<file path="config.mk">
export PLATFORM = ihp-sg13g2
export DESIGN_NAME = bias_sched
export DESIGN_NICKNAME = d
export VERILOG_FILES = /design/src/rtl/bias_sched.sv
export SDC_FILE = /design/constraint.sdc
export NUM_CORES = 1
export LEC_CHECK = 0
export ABC_AREA = 1
export ABC_CLOCK_PERIOD_IN_PS = 2350
export BUFFER_PORTS_ARGS = -buffer_cell sg13g2_buf_4
export CAP_MARGIN = 20
export CELL_PAD_IN_SITES_DETAIL_PLACEMENT = 1
export CELL_PAD_IN_SITES_GLOBAL_PLACEMENT = 1
export CORE_MARGIN = 25
export CORE_UTILIZATION = 49
export DETAILED_ROUTE_END_ITERATION = 16
export MAX_ROUTING_LAYER = Metal4
export PLACE_DENSITY = 0.82
export SETUP_SLACK_MARGIN = 0.1
export SYNTH_ARGS = -nofsm -noshare
export SYNTH_HDL_FRONTEND = slang
export SYNTH_SLANG_ARGS = --single-unit
</file>
<file path="constraint.sdc">
create_clock -name clk -period 2.35 [get_ports clk]
set_input_delay 0.235 -clock clk [delete_from_list [all_inputs] [get_ports clk]]
set_output_delay 0.235 -clock clk [all_outputs]
set_load 0.02 [all_outputs]
</file>
<file path="src/rtl/bias_sched.sv">
// rtl/bias_sched.sv - bias table loader and per-channel bias sequencer for the bias adder
// Loads a bias table, then presents table[channel] on each accepted beat and realigns valid/last.
module bias_sched #(
  parameter int NUM_WIDTH  = 16,
  parameter int ADDR_WIDTH = 4,
  parameter int CNT_WIDTH  = 16
) (
  input  logic                  clk,
  input  logic                  rst_n,
  input  logic                  cfg_start,
  input  logic                  cfg_reuse,
  input  logic [ADDR_WIDTH:0]   cfg_chans,
  input  logic [CNT_WIDTH-1:0]  cfg_pixels,
  input  logic                  bias_valid,
  input  logic [NUM_WIDTH-1:0]  bias_data,
  output logic                  bias_ready,
  input  logic                  up_valid,
  output logic                  up_ready,
  output logic [NUM_WIDTH-1:0]  bias,
  output logic                  dn_valid,
  output logic                  dn_last,
  output logic                  busy,
  output logic                  done
);

  localparam int unsigned DEPTH = 1 << ADDR_WIDTH;
  localparam logic [ADDR_WIDTH:0] DEPTH_W = DEPTH[ADDR_WIDTH:0];

  typedef enum logic [1:0] {IDLE, LOAD, RUN} state_t;

  state_t                 state_q, state_d;
  logic [ADDR_WIDTH:0]    chans_q, chans_d;
  logic [CNT_WIDTH-1:0]   pixels_q, pixels_d;
  logic [ADDR_WIDTH-1:0]  load_idx_q, load_idx_d;
  logic [ADDR_WIDTH-1:0]  chan_idx_q, chan_idx_d;
  logic [CNT_WIDTH-1:0]   pix_cnt_q, pix_cnt_d;
  logic                   dn_valid_q, dn_valid_d;
  logic                   last_q, last_d;
  logic                   done_q, done_d;
  logic [NUM_WIDTH-1:0]   tbl_q [DEPTH];

  logic                   cfg_ok;
  logic                   load_hs;
  logic                   accept;
  logic                   tbl_we;
  logic [ADDR_WIDTH:0]    chans_m1;
  logic [CNT_WIDTH-1:0]   pixels_m1;

  assign chans_m1  = chans_q - {{ADDR_WIDTH{1'b0}}, 1'b1};
  assign pixels_m1 = pixels_q - {{(CNT_WIDTH-1){1'b0}}, 1'b1};
  assign cfg_ok    = (cfg_chans != '0) && (cfg_chans <= DEPTH_W) && (cfg_pixels != '0);
  assign load_hs   = (state_q == LOAD) && bias_valid;
  assign accept    = (state_q == RUN) && up_valid;
  assign tbl_we    = load_hs;

  always_comb begin
    state_d    = state_q;
    chans_d    = chans_q;
    pixels_d   = pixels_q;
    load_idx_d = load_idx_q;
    chan_idx_d = chan_idx_q;
    pix_cnt_d  = pix_cnt_q;
    dn_valid_d = accept;
    last_d     = 1'b0;
    done_d     = 1'b0;
    unique case (state_q)
      IDLE: begin
        if (cfg_start && cfg_ok) begin
          chans_d    = cfg_chans;
          pixels_d   = cfg_pixels;
          load_idx_d = '0;
          chan_idx_d = '0;
          pix_cnt_d  = '0;
          state_d    = cfg_reuse ? RUN : LOAD;
        end
      end
      LOAD: begin
        if (load_hs) begin
          if ({1'b0, load_idx_q} == chans_m1) begin
            load_idx_d = '0;
            state_d    = RUN;
          end else begin
            load_idx_d = load_idx_q + 1'b1;
          end
        end
      end
      RUN: begin
        if (accept) begin
          if (pix_cnt_q == pixels_m1) begin
            pix_cnt_d = '0;
            // Final beat of final channel closes the run in the same edge.
            if ({1'b0, chan_idx_q} == chans_m1) begin
              chan_idx_d = '0;
              state_d    = IDLE;
              last_d     = 1'b1;
              done_d     = 1'b1;
            end else begin
              chan_idx_d = chan_idx_q + 1'b1;
            end
          end else begin
            pix_cnt_d = pix_cnt_q + 1'b1;
          end
        end
      end
      default: state_d = IDLE;
    endcase
  end

  always_ff @(posedge clk or negedge rst_n) begin
    if (!rst_n) begin
      state_q    <= IDLE;
      chans_q    <= '0;
      pixels_q   <= '0;
      load_idx_q <= '0;
      chan_idx_q <= '0;
      pix_cnt_q  <= '0;
      dn_valid_q <= 1'b0;
      last_q     <= 1'b0;
      done_q     <= 1'b0;
    end else begin
      state_q    <= state_d;
      chans_q    <= chans_d;
      pixels_q   <= pixels_d;
      load_idx_q <= load_idx_d;
      chan_idx_q <= chan_idx_d;
      pix_cnt_q  <= pix_cnt_d;
      dn_valid_q <= dn_valid_d;
      last_q     <= last_d;
      done_q     <= done_d;
    end
  end

  // Table is deliberately unreset so contents survive for reuse runs.
  always_ff @(posedge clk) begin
    if (tbl_we) begin
      tbl_q[load_idx_q] <= bias_data;
    end
  end

  assign bias_ready = (state_q == LOAD);
  assign up_ready   = (state_q == RUN);
  assign busy       = (state_q != IDLE);
  assign bias       = (state_q == RUN) ? tbl_q[chan_idx_q] : '0;
  assign dn_valid   = dn_valid_q;
  assign dn_last    = last_q;
  assign done       = done_q;

endmodule
</file>
==> impl_metrics.json, run 1 <==
{
  "tritoncts": "built",
  "rr_endpoint": "pix_cnt_q[1]",
  "startpoint": "pixels_q[1]",
  "post_synth_num_cell_types": 28,
  "die_area_mm2": 0.0807,
  "firstDrtPassIters": 4,
  "reg2reg_depth": 15,
  "nWellTaps": 0,
  "path_cells": "nor2_2 -> nand4_1 -> nor3_2 -> nand4_1 -> buf_2 -> nor3_2 -> nand4_1 -> xnor2_1 -> nor2_2 -> nand2_2 -> nand2_2 -> buf_2 -> nand2_2 -> buf_1 -> and2_1",
  "via_count": 12800,
  "diodes": 0,
  "layout_common_cells": "nand2_1 (399), dfrbpq_1 (304), o21ai_1 (275), tiehi (256), nand3_1 (178)",
  "finalWirelength_mm": 62.9,
  "crit_end": "pix_cnt_q[1]",
  "period_needed_ns": 2.09,
  "placed_area_mm2": 0.0301,
  "seq_area_frac_synth": 0.557,
  "fmax_mhz": 477,
  "synth_area_leaders": "dfrbpq_1 (56%), nand2_1 (11%), o21ai_1 (9.3%)",
  "gp_congestion": 0.586,
  "post-route-period-util": 0.891,
  "avgSynthCellArea_um2": 15.7,
  "grt_pass1_vias": 13500,
  "p_comb_frac": 0.206,
  "antenna_found_initial": 0,
  "hpwl_mm": 47.4,
  "ioPinCount": 65,
  "arrival_ns": 2.29,
  "core_mm2": 0.0538,
  "wl_per_cell_um": 29.1,
  "end_kind": "flip-flop",
  "rr_startpoint": "pixels_q[1]",
  "status": "finished, final reports clean",
  "worstPathRequired_ns": 2.55,
  "skew_ns": 0.00850,
  "synth_cells": 1710,
  "grt_usage": 0.139,
  "final_common_cell": "nand2_1",
  "grt_pass1_wl_mm": 96.6,
  "maxSlewHeadroom": 0.809,
  "htreeDepth": 3,
  "die_h_um": 284,
  "synth_seq_cells": 305,
  "cts-buffers-inserted": 48,
  "clock_latency_ns": 0.31,
  "swShare": 0.243,
  "cts_hold_buf": 0,
  "p_per_area_mw_per_mm2": 518,
  "syn_area_mm2": 0.0268,
  "num_rows": 61,
  "peakVddDrop_uv": 9970,
  "clock_sinks": 305,
  "maxCapViolCount": 0,
  "syn_to_final_growth_pct": 20.5,
  "timing.reg2reg.setup_slack_ns": 0.26,
  "p_sw_uw": 4060,
  "synth_top_area_share": 0.557,
  "crit_path_start_kind": "flip-flop",
  "pwr-share-clk": 0.259,
  "tns_ns": 0,
  "synth_top_cell_by_area": "dfrbpq_1",
  "numPortBuffers": 64,
  "clk_pin_slew_worst_paths_ns": 0.03,
  "cp_slowest_cell": "dfrbpq_1",
  "clockRootBuffer": "buf_8",
  "cp_max_fo": 7,
  "hold_class": "primary input to flip-flop",
  "fp.dieW_um": 284,
  "grt_overflow_total": 0,
  "stdcell_area_mm2": 0.0323,
  "power_frac_seq": 0.534,
  "viasPerCell": 5.94,
  "slew_viol_final": 0,
  "yosys_warnings": 1,
  "ctsLongestPathBuffers": 3,
  "initial_core_util": 0.499,
  "drive_gt1_frac": 0.0746,
  "hold_violations": 0,
  "tightest_slew_ns": 0.478,
  "finalSetupViolCount": 0,
  "worst-setup-path-type": "flip-flop to flip-flop",
  "drtIter0Drc": 760,
  "rsz0062_at_grt": "no",
  "cp_slowest_stage_delay_ns": 0.21,
  "drc": 0,
  "drv_fanout": 0,
  "grt_max_degree": 9,
  "p_int_uw": 12700,
  "fin_nets": 2200,
  "power.leakage_uw": 1.29,
  "ant_nets": 0
}
[flip-flops by register name, indices dropped and copies added, names as in the netlist]
| register | cells |
|---|---|
| chan_idx_q | 4 |
| chans_q | 5 |
| dn_valid | 1 |
| done | 1 |
| load_idx_q | 4 |
| pix_cnt_q | 16 |
| pixels_q | 16 |
| state_q | 2 |
| tbl_q | 256 |
[through the flow]
stage               hold WS (ns)  instances  power (uW)  utilization  setup slack [ns]
floorplan                  0.266       1965       11100            -             0.668
global placement           0.275       2096       12200        0.560             0.359
detailed placement         0.279       2096       12400        0.560             0.196
CTS                       0.0642       2147       16700        0.599            0.0960
global route              0.0619       2158       17400        0.601            0.0525
finish                    0.0954       2158       16700        0.601             0.255
[critical path: cells and delay by family, from the launching register on]
family	cells	cell delay, ns
xor+xnor	1	0.16
buf+inv	3	0.35
flops	1	0.21
simple gates	11	1.27
[cell usage after synthesis]
master / n
nand2_1: 399
tiehi: 1
nand3b_1: 1
nor2b_2: 1
xor2_1: 5
nor3_1: 16
nor2b_1: 5
and2_1: 3
a221oi_1: 2
xnor2_1: 27
inv_1: 61
mux2_1: 7
buf_1: 119
buf_8: 2
a21oi_1: 78
a22oi_1: 23
nand4_1: 8
o21ai_1: 275
nand2_2: 4
dfrbpq_1: 305
buf_2: 4
nand3_1: 178
nor3_2: 3
nor2_2: 4
and3_1: 1
nand2b_1: 131
nor2_1: 42
nor4_1: 5
[layout make-up]
| cell class | instances | area [um2] |
|---|---|---|
| timing repair buffer | 267 | 2500 |
| sequential | 305 | 14900 |
| multi-input combinational | 1218 | 10600 |
| inverter | 61 | 336 |
| tie | 256 | 1860 |
| fill | 3595 | 21500 |
| clock inverter | 1 | 5.44 |
| clock buffer | 50 | 2070 |
[cell families (layout without fill, tap and decap cells)]
| logic type | Yosys count | after routing | share of synthesized area |
|---|---|---|---|
| and+or+nand+nor | 801 | 801 | 0.244 |
| AOI/OAI and AO/OA | 378 | 378 | 0.130 |
| DFF | 305 | 305 | 0.557 |
| buffers and inverters | 186 | 379 | 0.0477 |
| xor gates and xnor gates | 32 | 32 | 0.0173 |
| muxes | 7 | 7 | 0.00473 |
| other | 1 | 256 | 0.000270 |
[metal layers]
metal | wire length [um] | track usage | up-vias | share of wire
Metal2 | 36200 | 0.264 | 6025 | 0.58
Metal5 | 0 | - | - | 0
Metal3 | 25500 | 0.150 | 203 | 0.41
Metal4 | 1220 | 0.000635 | 0 | 0.019
Metal1 | - | - | 6583 | -
[how the worst min path moves through the flow]
stage	startpoint	endpoint	cells after the start
final	cfg_pixels[12]	pixels_q[12]	3
after global routing	cfg_pixels[13]	pixels_q[13]	3
after detailed placement	tbl_q[1][11]	tbl_q[1][11]	2
after global placement	tbl_q[12][2]	tbl_q[12][2]	2
after floorplan	tbl_q[0][0]	tbl_q[0][0]	2
after CTS	cfg_pixels[11]	pixels_q[11]	3
[power groups by stage]
stage	Clock, uW	Combinational (uW)	Sequential, uW
CTS	4360	3420	8940
global route	4540	3860	9030
finish	4340	3460	8950
global placement	0	3230	8960
detailed placement	0	3370	8990
floorplan	0	2330	8810
[repair_timing]
action / in CTS / in global routing
resized for setup: 3 / 8
pin swaps: 0 / 5
setup buffers: 0 / 11
endpoints found under the setup margin: 4 / 25
Power figures use the tool's default switching activity.
==> run 2, diff against run 1 <==
==> constraint.sdc (replaced) <==
create_clock -name clk -period 2.35 [get_ports clk]
set_input_delay 0.1175 -clock clk [delete_from_list [all_inputs] [get_ports clk]]
set_output_delay 0.1175 -clock clk [all_outputs]
set_load 0.02 [all_outputs]
==> run 2 against run 1 <==
Net effect:
- clock-buffer cell count unchanged
- utilization increased by 0.62 points
- clock power about the same
- final cell count increased by 0.97%
- combinational power about the same
- sequential cell count unchanged
- maximum frequency decreased by 0.87%
- sequential share of layout area decreased by 0.47 points
- die area unchanged
- power decreased by 0.10%
- worst setup slack got worse by 0.018 ns
- clock skew increased by 0.00085 ns
- critical path type is now primary input to flip-flop
- critical endpoint is now pix_cnt_q[7]
- largest power group unchanged
==> impl_metrics.json, run 2 (synthesized netlist as in run 1, its figures left out) <==
{
  "drtIter0Drc": 681,
  "grt_pass1_vias": 13600,
  "firstDrtPassIters": 4,
  "dp_cells": 2099,
  "finalSetupViolCount": 0,
  "drc": 0,
  "antenna_found_initial": 0,
  "via_count": 13100,
  "core_mm2": 0.0538,
  "end_kind": "flip-flop",
  "grt_overflow_total": 0,
  "grt_max_degree": 9,
  "startpoint": "cfg_chans[2]",
  "tns_ns": 0,
  "status": "finished, final reports clean",
  "viasPerCell": 6.00,
  "arrival_ns": 2.30,
  "wl_per_cell_um": 29.1,
  "crit_path_start_kind": "primary input",
  "syn_to_final_growth_pct": 21.7,
  "multi_input_area_mm2": 0.0106,
  "clockRootBuffer": "buf_8",
  "stdcell_area_mm2": 0.0327,
  "reg.largest.list": "tbl_q x256, pix_cnt_q x16, pixels_q x16",
  "diodes": 0,
  "grt_pass1_wl_mm": 97.2,
  "hpwl_mm": 47.2,
  "htreeDepth": 3,
  "ctsLongestPathBuffers": 3,
  "numPortBuffers": 64,
  "peakVddDrop_uv": 21800,
  "clk_pin_slew_worst_paths_ns": 0.03,
  "clock_sinks": 305,
  "fmax_mhz": 473,
  "tightest_slew_ns": 0.433,
  "ioPinCount": 65,
  "num_rows": 61,
  "skew_ns": 0.00935,
  "cp_slowest_stage_delay_ns": 0.37,
  "regMostFlops": "tbl_q",
  "initial_core_util": 0.499,
  "cp_max_fo": 8,
  "path_cells": "dlygate4sd3_1 -> buf_4 -> nor4_1 -> nand2b_1 -> nand4_1 -> nor2_1 -> nor2_2 -> inv_1 -> buf_1 -> nand3_1 -> o21ai_1 -> nand2_1 -> a21oi_1",
  "maxCapViolCount": 0,
  "finalWirelength_mm": 63.4,
  "rsz0062_at_grt": "no",
  "clock_latency_ns": 0.31,
  "ant_nets": 0,
  "period_needed_ns": 2.11,
  "placed_area_mm2": 0.0301,
  "layout_common_cells": "nand2_1 (399), dfrbpq_1 (304), o21ai_1 (275), tiehi (256), buf_1 (186)",
  "rr_startpoint": "pixels_q[1]",
  "hold_violations": 0,
  "total_power_uw": 16700,
  "drv_fanout": 0,
  "fin_nets": 2221,
  "fp.dieW_um": 284,
  "hold_class": "primary input to flip-flop",
  "min_from": "bias_data[11]",
  "drive_gt1_frac": 0.0656,
  "worstPathRequired_ns": 2.54,
  "maxSlewHeadroom": 0.827,
  "grt_usage": 0.140,
  "final_cells": 2179,
  "die_area_mm2": 0.0807,
  "nFillCells": 3536,
  "p_per_area_mw_per_mm2": 512,
  "tritoncts": "built",
  "post-route-period-util": 0.899,
  "gp_congestion": 0.584,
  "largest_register_ffs": 256,
  "final_common_cell": "nand2_1",
  "power.leakage_uw": 1.29,
  "seq_area_mm2": 0.0149,
  "nWellTaps": 0,
  "die_h_um": 284,
  "slew_viol_final": 0,
  "cp_slowest_cell": "dlygate4sd3_1",
  "worst-setup-path-type": "primary input to flip-flop",
  "cts-buffers-inserted": 48
}
-- run 2: timing repair --
action	in CTS	in global routing
setup buffers	0	3
hold endpoints to repair	30	0
setup endpoints to repair	0	35
resized for setup	0	6
hold buffers	26	0
-- run 2: through the flow --
stage	hold WS (ns)	worst slack, ns	util
after floorplan	0.215	0.668	-
after global placement	0.275	0.423	0.560
after detailed placement	0.279	0.252	0.560
after CTS	0.0124	0.116	0.606
after global routing	0.00638	0.116	0.607
final	0.0315	0.237	0.607
-- run 2: layout make-up --
cell class,instances,share of cell area
multi-input cells,1218,0.325
flip-flops and latches,305,0.457
inverters,61,0.0103
repair buffers,288,0.0868
tie cells,256,0.0569
clock buffers,50,0.0634
clock inverters,1,0.000167
-- run 2: final timing paths --
path,slack (ns),to,depth (start not counted)
max in group asynchronous,1.34,pix_cnt_q[0],5
max reg2reg,0.34,chan_idx_q[0],17
min reg2reg,0.28,tbl_q[12][6],2
min in group asynchronous,0.39,pixels_q[10],2
min,0.03,tbl_q[4][11],3
max,0.24,pix_cnt_q[7],13
-- run 2: report_power, final --
part	internal (uW)	switching [uW]	total, uW
sequential	8510	436	8940
combinational	1350	2080	3440
clock	2810	1540	4350
-- run 2: metal layers --
layer | vias up | wire length (um) | share of wire | global-route usage
Metal1 | 6630 | - | - | -
Metal2 | 6170 | 35700 | 0.56 | 0.268
Metal3 | 273 | 25800 | 0.41 | 0.150
Metal4 | 0 | 1870 | 0.029 | 0.0000529
Metal5 | - | 0 | 0 | -
-- run 2: worst max-delay path, delay by kind of cell --
| family | cells | cell delay, ns |
|---|---|---|
| AOI/OAI and AO/OA | 2 | 0.19 |
| buffers and inverters | 4 | 0.84 |
| and+or+nand+nor | 7 | 1.14 |
==> run 3, diff against run 2 <==
==> config.mk (replaced) <==
export PLATFORM = ihp-sg13g2
export DESIGN_NAME = bias_sched
export DESIGN_NICKNAME = d
export VERILOG_FILES = /design/src/rtl/bias_sched.sv
export SDC_FILE = /design/constraint.sdc
export NUM_CORES = 1
export LEC_CHECK = 0
export ABC_CLOCK_PERIOD_IN_PS = 2650
export BUFFER_PORTS_ARGS = -buffer_cell sg13g2_buf_4
export CAP_MARGIN = 20
export CELL_PAD_IN_SITES_DETAIL_PLACEMENT = 1
export CELL_PAD_IN_SITES_GLOBAL_PLACEMENT = 1
export CORE_MARGIN = 25
export CORE_UTILIZATION = 55
export DETAILED_ROUTE_END_ITERATION = 16
export GPL_ROUTABILITY_DRIVEN = 0
export MAX_ROUTING_LAYER = Metal4
export PLACE_DENSITY = 0.85
export SETUP_SLACK_MARGIN = 0.1
export SYNTH_ARGS = -nofsm -noshare
export SYNTH_HDL_FRONTEND = slang
export SYNTH_SLANG_ARGS = --single-unit
==> constraint.sdc (replaced) <==
create_clock -name clk -period 2.65 [get_ports clk]
set_input_delay 0.1325 -clock clk [delete_from_list [all_inputs] [get_ports clk]]
set_output_delay 0.1325 -clock clk [all_outputs]
set_load 0.02 [all_outputs]
==> run 3 against run 2 <==
Net effect:
- synthesized area increased by 0.61%
- global-route usage decreased by 1.2 points
- combinational power decreased by 56%
- design area decreased by 1.8%
- sequential share of layout area increased by 0.84 points
- sequential power decreased by 24%
- clock skew decreased by 0.0046 ns
- worst setup slack improved by 0.25 ns
- register-to-register slack improved by 0.14 ns
- critical path type is now flip-flop to flip-flop
- critical endpoint is now chan_idx_q[3]
==> impl_metrics.json, run 3 <==
{
  "drv_fanout": 0,
  "reg.largest.list": "tbl_q x256, pix_cnt_q x16, pixels_q x16",
  "finalSetupViolCount": 0,
  "skew_ns": 0.00478,
  "avgSynthCellArea_um2": 25.2,
  "p_comb_frac": 0.125,
  "crit_path_start_kind": "flip-flop",
  "clock_latency_ns": 0.31,
  "end_kind": "flip-flop",
  "fin_nets": 1511,
  "tns_ns": 0,
  "swShare": 0.177,
  "slew_viol_final": 0,
  "final_common_cell": "dfrbpq_1",
  "finalWirelength_mm": 52.5,
  "layout_common_cells": "dfrbpq_1 (305), mux2_1 (278), tiehi (256), buf_1 (105), mux4_1 (80)",
  "synth_seq_cells": 305,
  "yosys_warnings": 1,
  "initial_core_util": 0.558,
  "status": "finished, final reports clean",
  "maxCapViolCount": 0,
  "seq_area_mm2": 0.0149,
  "cts-buffers-inserted": 48,
  "hold_violations": 0,
  "clock_sinks": 305,
  "cp_slowest_cell": "nand4_1",
  "diodes": 0,
  "nFillCells": 2582,
  "ioPinCount": 65,
  "synth_flop_cell": "dfrbpq_1",
  "rsz0062_at_grt": "no",
  "maxSlewHeadroom": 0.701,
  "tightest_slew_ns": 0.751,
  "clk_pin_slew_worst_paths_ns": 0.03,
  "placed_area_mm2": 0.0296,
  "firstDrtPassIters": 4,
  "drive_gt1_frac": 0.0905,
  "htreeDepth": 3,
  "synth_top_area_share": 0.553,
  "synth_cells": 1072,
  "power_frac_seq": 0.558,
  "grt_overflow_total": 0,
  "cp_slowest_stage_delay_ns": 0.44,
  "stdcell_area_mm2": 0.0321,
  "hold_class": "primary input to flip-flop",
  "pwr-share-clk": 0.317,
  "worstPathRequired_ns": 2.82,
  "largest_register_ffs": 256,
  "p_int_uw": 9970,
  "die_area_mm2": 0.0738,
  "post-route-period-util": 0.818,
  "antenna_found_initial": 0,
  "worst-setup-path-type": "flip-flop to flip-flop",
  "drc": 0,
  "synth.most_common_cell": "dfrbpq_1",
  "clockRootBuffer": "buf_8",
  "core_mm2": 0.0484,
  "drtIter0Drc": 436,
  "period_needed_ns": 2.17,
  "cp_max_fo": 8,
  "grt_max_degree": 9,
  "syn_to_final_growth_pct": 18.8,
  "post_synth_num_cell_types": 35,
  "multi_input_area_mm2": 0.0109,
  "yosys-top-cells-count": "dfrbpq_1 (305), mux2_1 (278), buf_1 (84)",
  "grt_pass1_wl_mm": 79.3,
  "dp_cells": 1394,
  "synth_top_cell_by_area": "dfrbpq_1",
  "cts_setup_buffers": 0,
  "tritoncts": "built",
  "fp.dieW_um": 272,
  "postLayoutCoreUtil": 0.663,
  "seq_area_frac_synth": 0.553,
  "peakVddDrop_uv": 3420,
  "power.leakage_uw": 1.10,
  "wl_per_cell_um": 35.7,
  "synth_area_leaders": "dfrbpq_1 (55%), mux2_1 (19%), mux4_1 (11%)",
  "p_per_area_mw_per_mm2": 378,
  "die_h_um": 272,
  "whs_ns": 0.0294,
  "final_cells": 1469,
  "grt_pass1_vias": 10300,
  "fmax_mhz": 461,
  "p_sw_uw": 2150,
  "regMostFlops": "tbl_q",
  "syn_area_mm2": 0.0270,
  "arrival_ns": 2.34,
  "ctsLongestPathBuffers": 3,
  "ant_nets": 0,
  "via_count": 9329,
  "viasPerCell": 6.35,
  "numPortBuffers": 64,
  "num_rows": 58,
  "path_cells": "nor4_2 -> nand4_1 -> nand3b_1 -> a22oi_1 -> nand4_1 -> or4_1 -> a22oi_1",
  "grt_usage": 0.129,
  "hpwl_mm": 37.7,
  "nWellTaps": 0
}
-- run 3: changes by cell type in the layout (fill, tap and decap cells not counted), moves of 19 or more --
cell,previous run,this run
a21oi_1,78,11
mux4_1,0,80
mux2_1,7,278
nand3_1,178,14
a22oi_1,23,4
nand2_1,399,25
inv_1,60,15
o21ai_1,275,18
and2_1,3,25
buf_1,186,105
nand2b_1,131,4
-- run 3: worst paths after layout --
kind | startpoint | endpoint | slack (ns) | cells after the start
worst min register to register | tbl_q[14][13] | tbl_q[14][13] | 0.32 | 1
worst max register to register | pixels_q[0] | chan_idx_q[3] | 0.48 | 7
worst max-delay path | pixels_q[0] | chan_idx_q[3] | 0.48 | 7
max in group asynchronous | rst_n | chans_q[0] | 1.56 | 5
min in group asynchronous | rst_n | pixels_q[1] | 0.41 | 2
worst min-delay path | cfg_pixels[0] | pixels_q[0] | 0.03 | 2
-- run 3: layout make-up --
class / count / share of cell area
tie cells: 256 / 0.0579
clock buffers: 50 / 0.0646
flip-flops and latches: 305 / 0.466
repair buffers: 208 / 0.0694
clock inverters: 1 / 0.000170
inverters: 14 / 0.00238
multi-input cells: 635 / 0.340
-- run 3: metal layers --
| metal | GRT usage | routed length (um) |
|---|---|---|
| Metal2 | 0.235 | 28900 |
| Metal3 | 0.145 | 22900 |
| Metal4 | 0.000822 | 647 |
| Metal5 | - | 0 |
-- run 3: worst max-delay path: cells and delay by family, from the launching register on --
family | cells | cell delay, ns
and+or+nand+nor | 5 | 1.55
DFF | 1 | 0.24
AOI/OAI and AO/OA | 2 | 0.23
-- run 3: repair_timing --
| action | CTS | global route |
|---|---|---|
| hold buffers | 14 | 10 |
| gates resized for setup | 0 | 0 |
| endpoints found under the hold margin | 14 | 13 |
-- run 3: cells by family after synthesis --
kind of cell | Yosys count | share of synthesized area
XOR/XNOR | 29 | 0.0156
flip-flops | 305 | 0.553
AO/OA/AOI/OAI | 45 | 0.0173
buffers and inverters | 131 | 0.0429
AND/OR/NAND/NOR | 201 | 0.0693
other | 1 | 0.000269
multiplexers | 360 | 0.301
-- run 3: power groups by stage --
stage	Clock [uW]	Combinational (uW)	Sequential (uW)
finish	3840	1520	6760
global route	4020	1620	6790
CTS	3850	1490	6760
detailed placement	0	1470	6810
global placement	0	1440	6800
floorplan	0	1350	6680
-- run 3: per-stage QoR --
| stage | setup WS, ns | total power, uW |
|---|---|---|
| after detailed placement | 0.502 | 8280 |
| after floorplan | 1.05 | 8030 |
| after CTS | 0.473 | 12100 |
| final | 0.483 | 12100 |
| after global routing | 0.309 | 12400 |
| after global placement | 0.620 | 8240 |
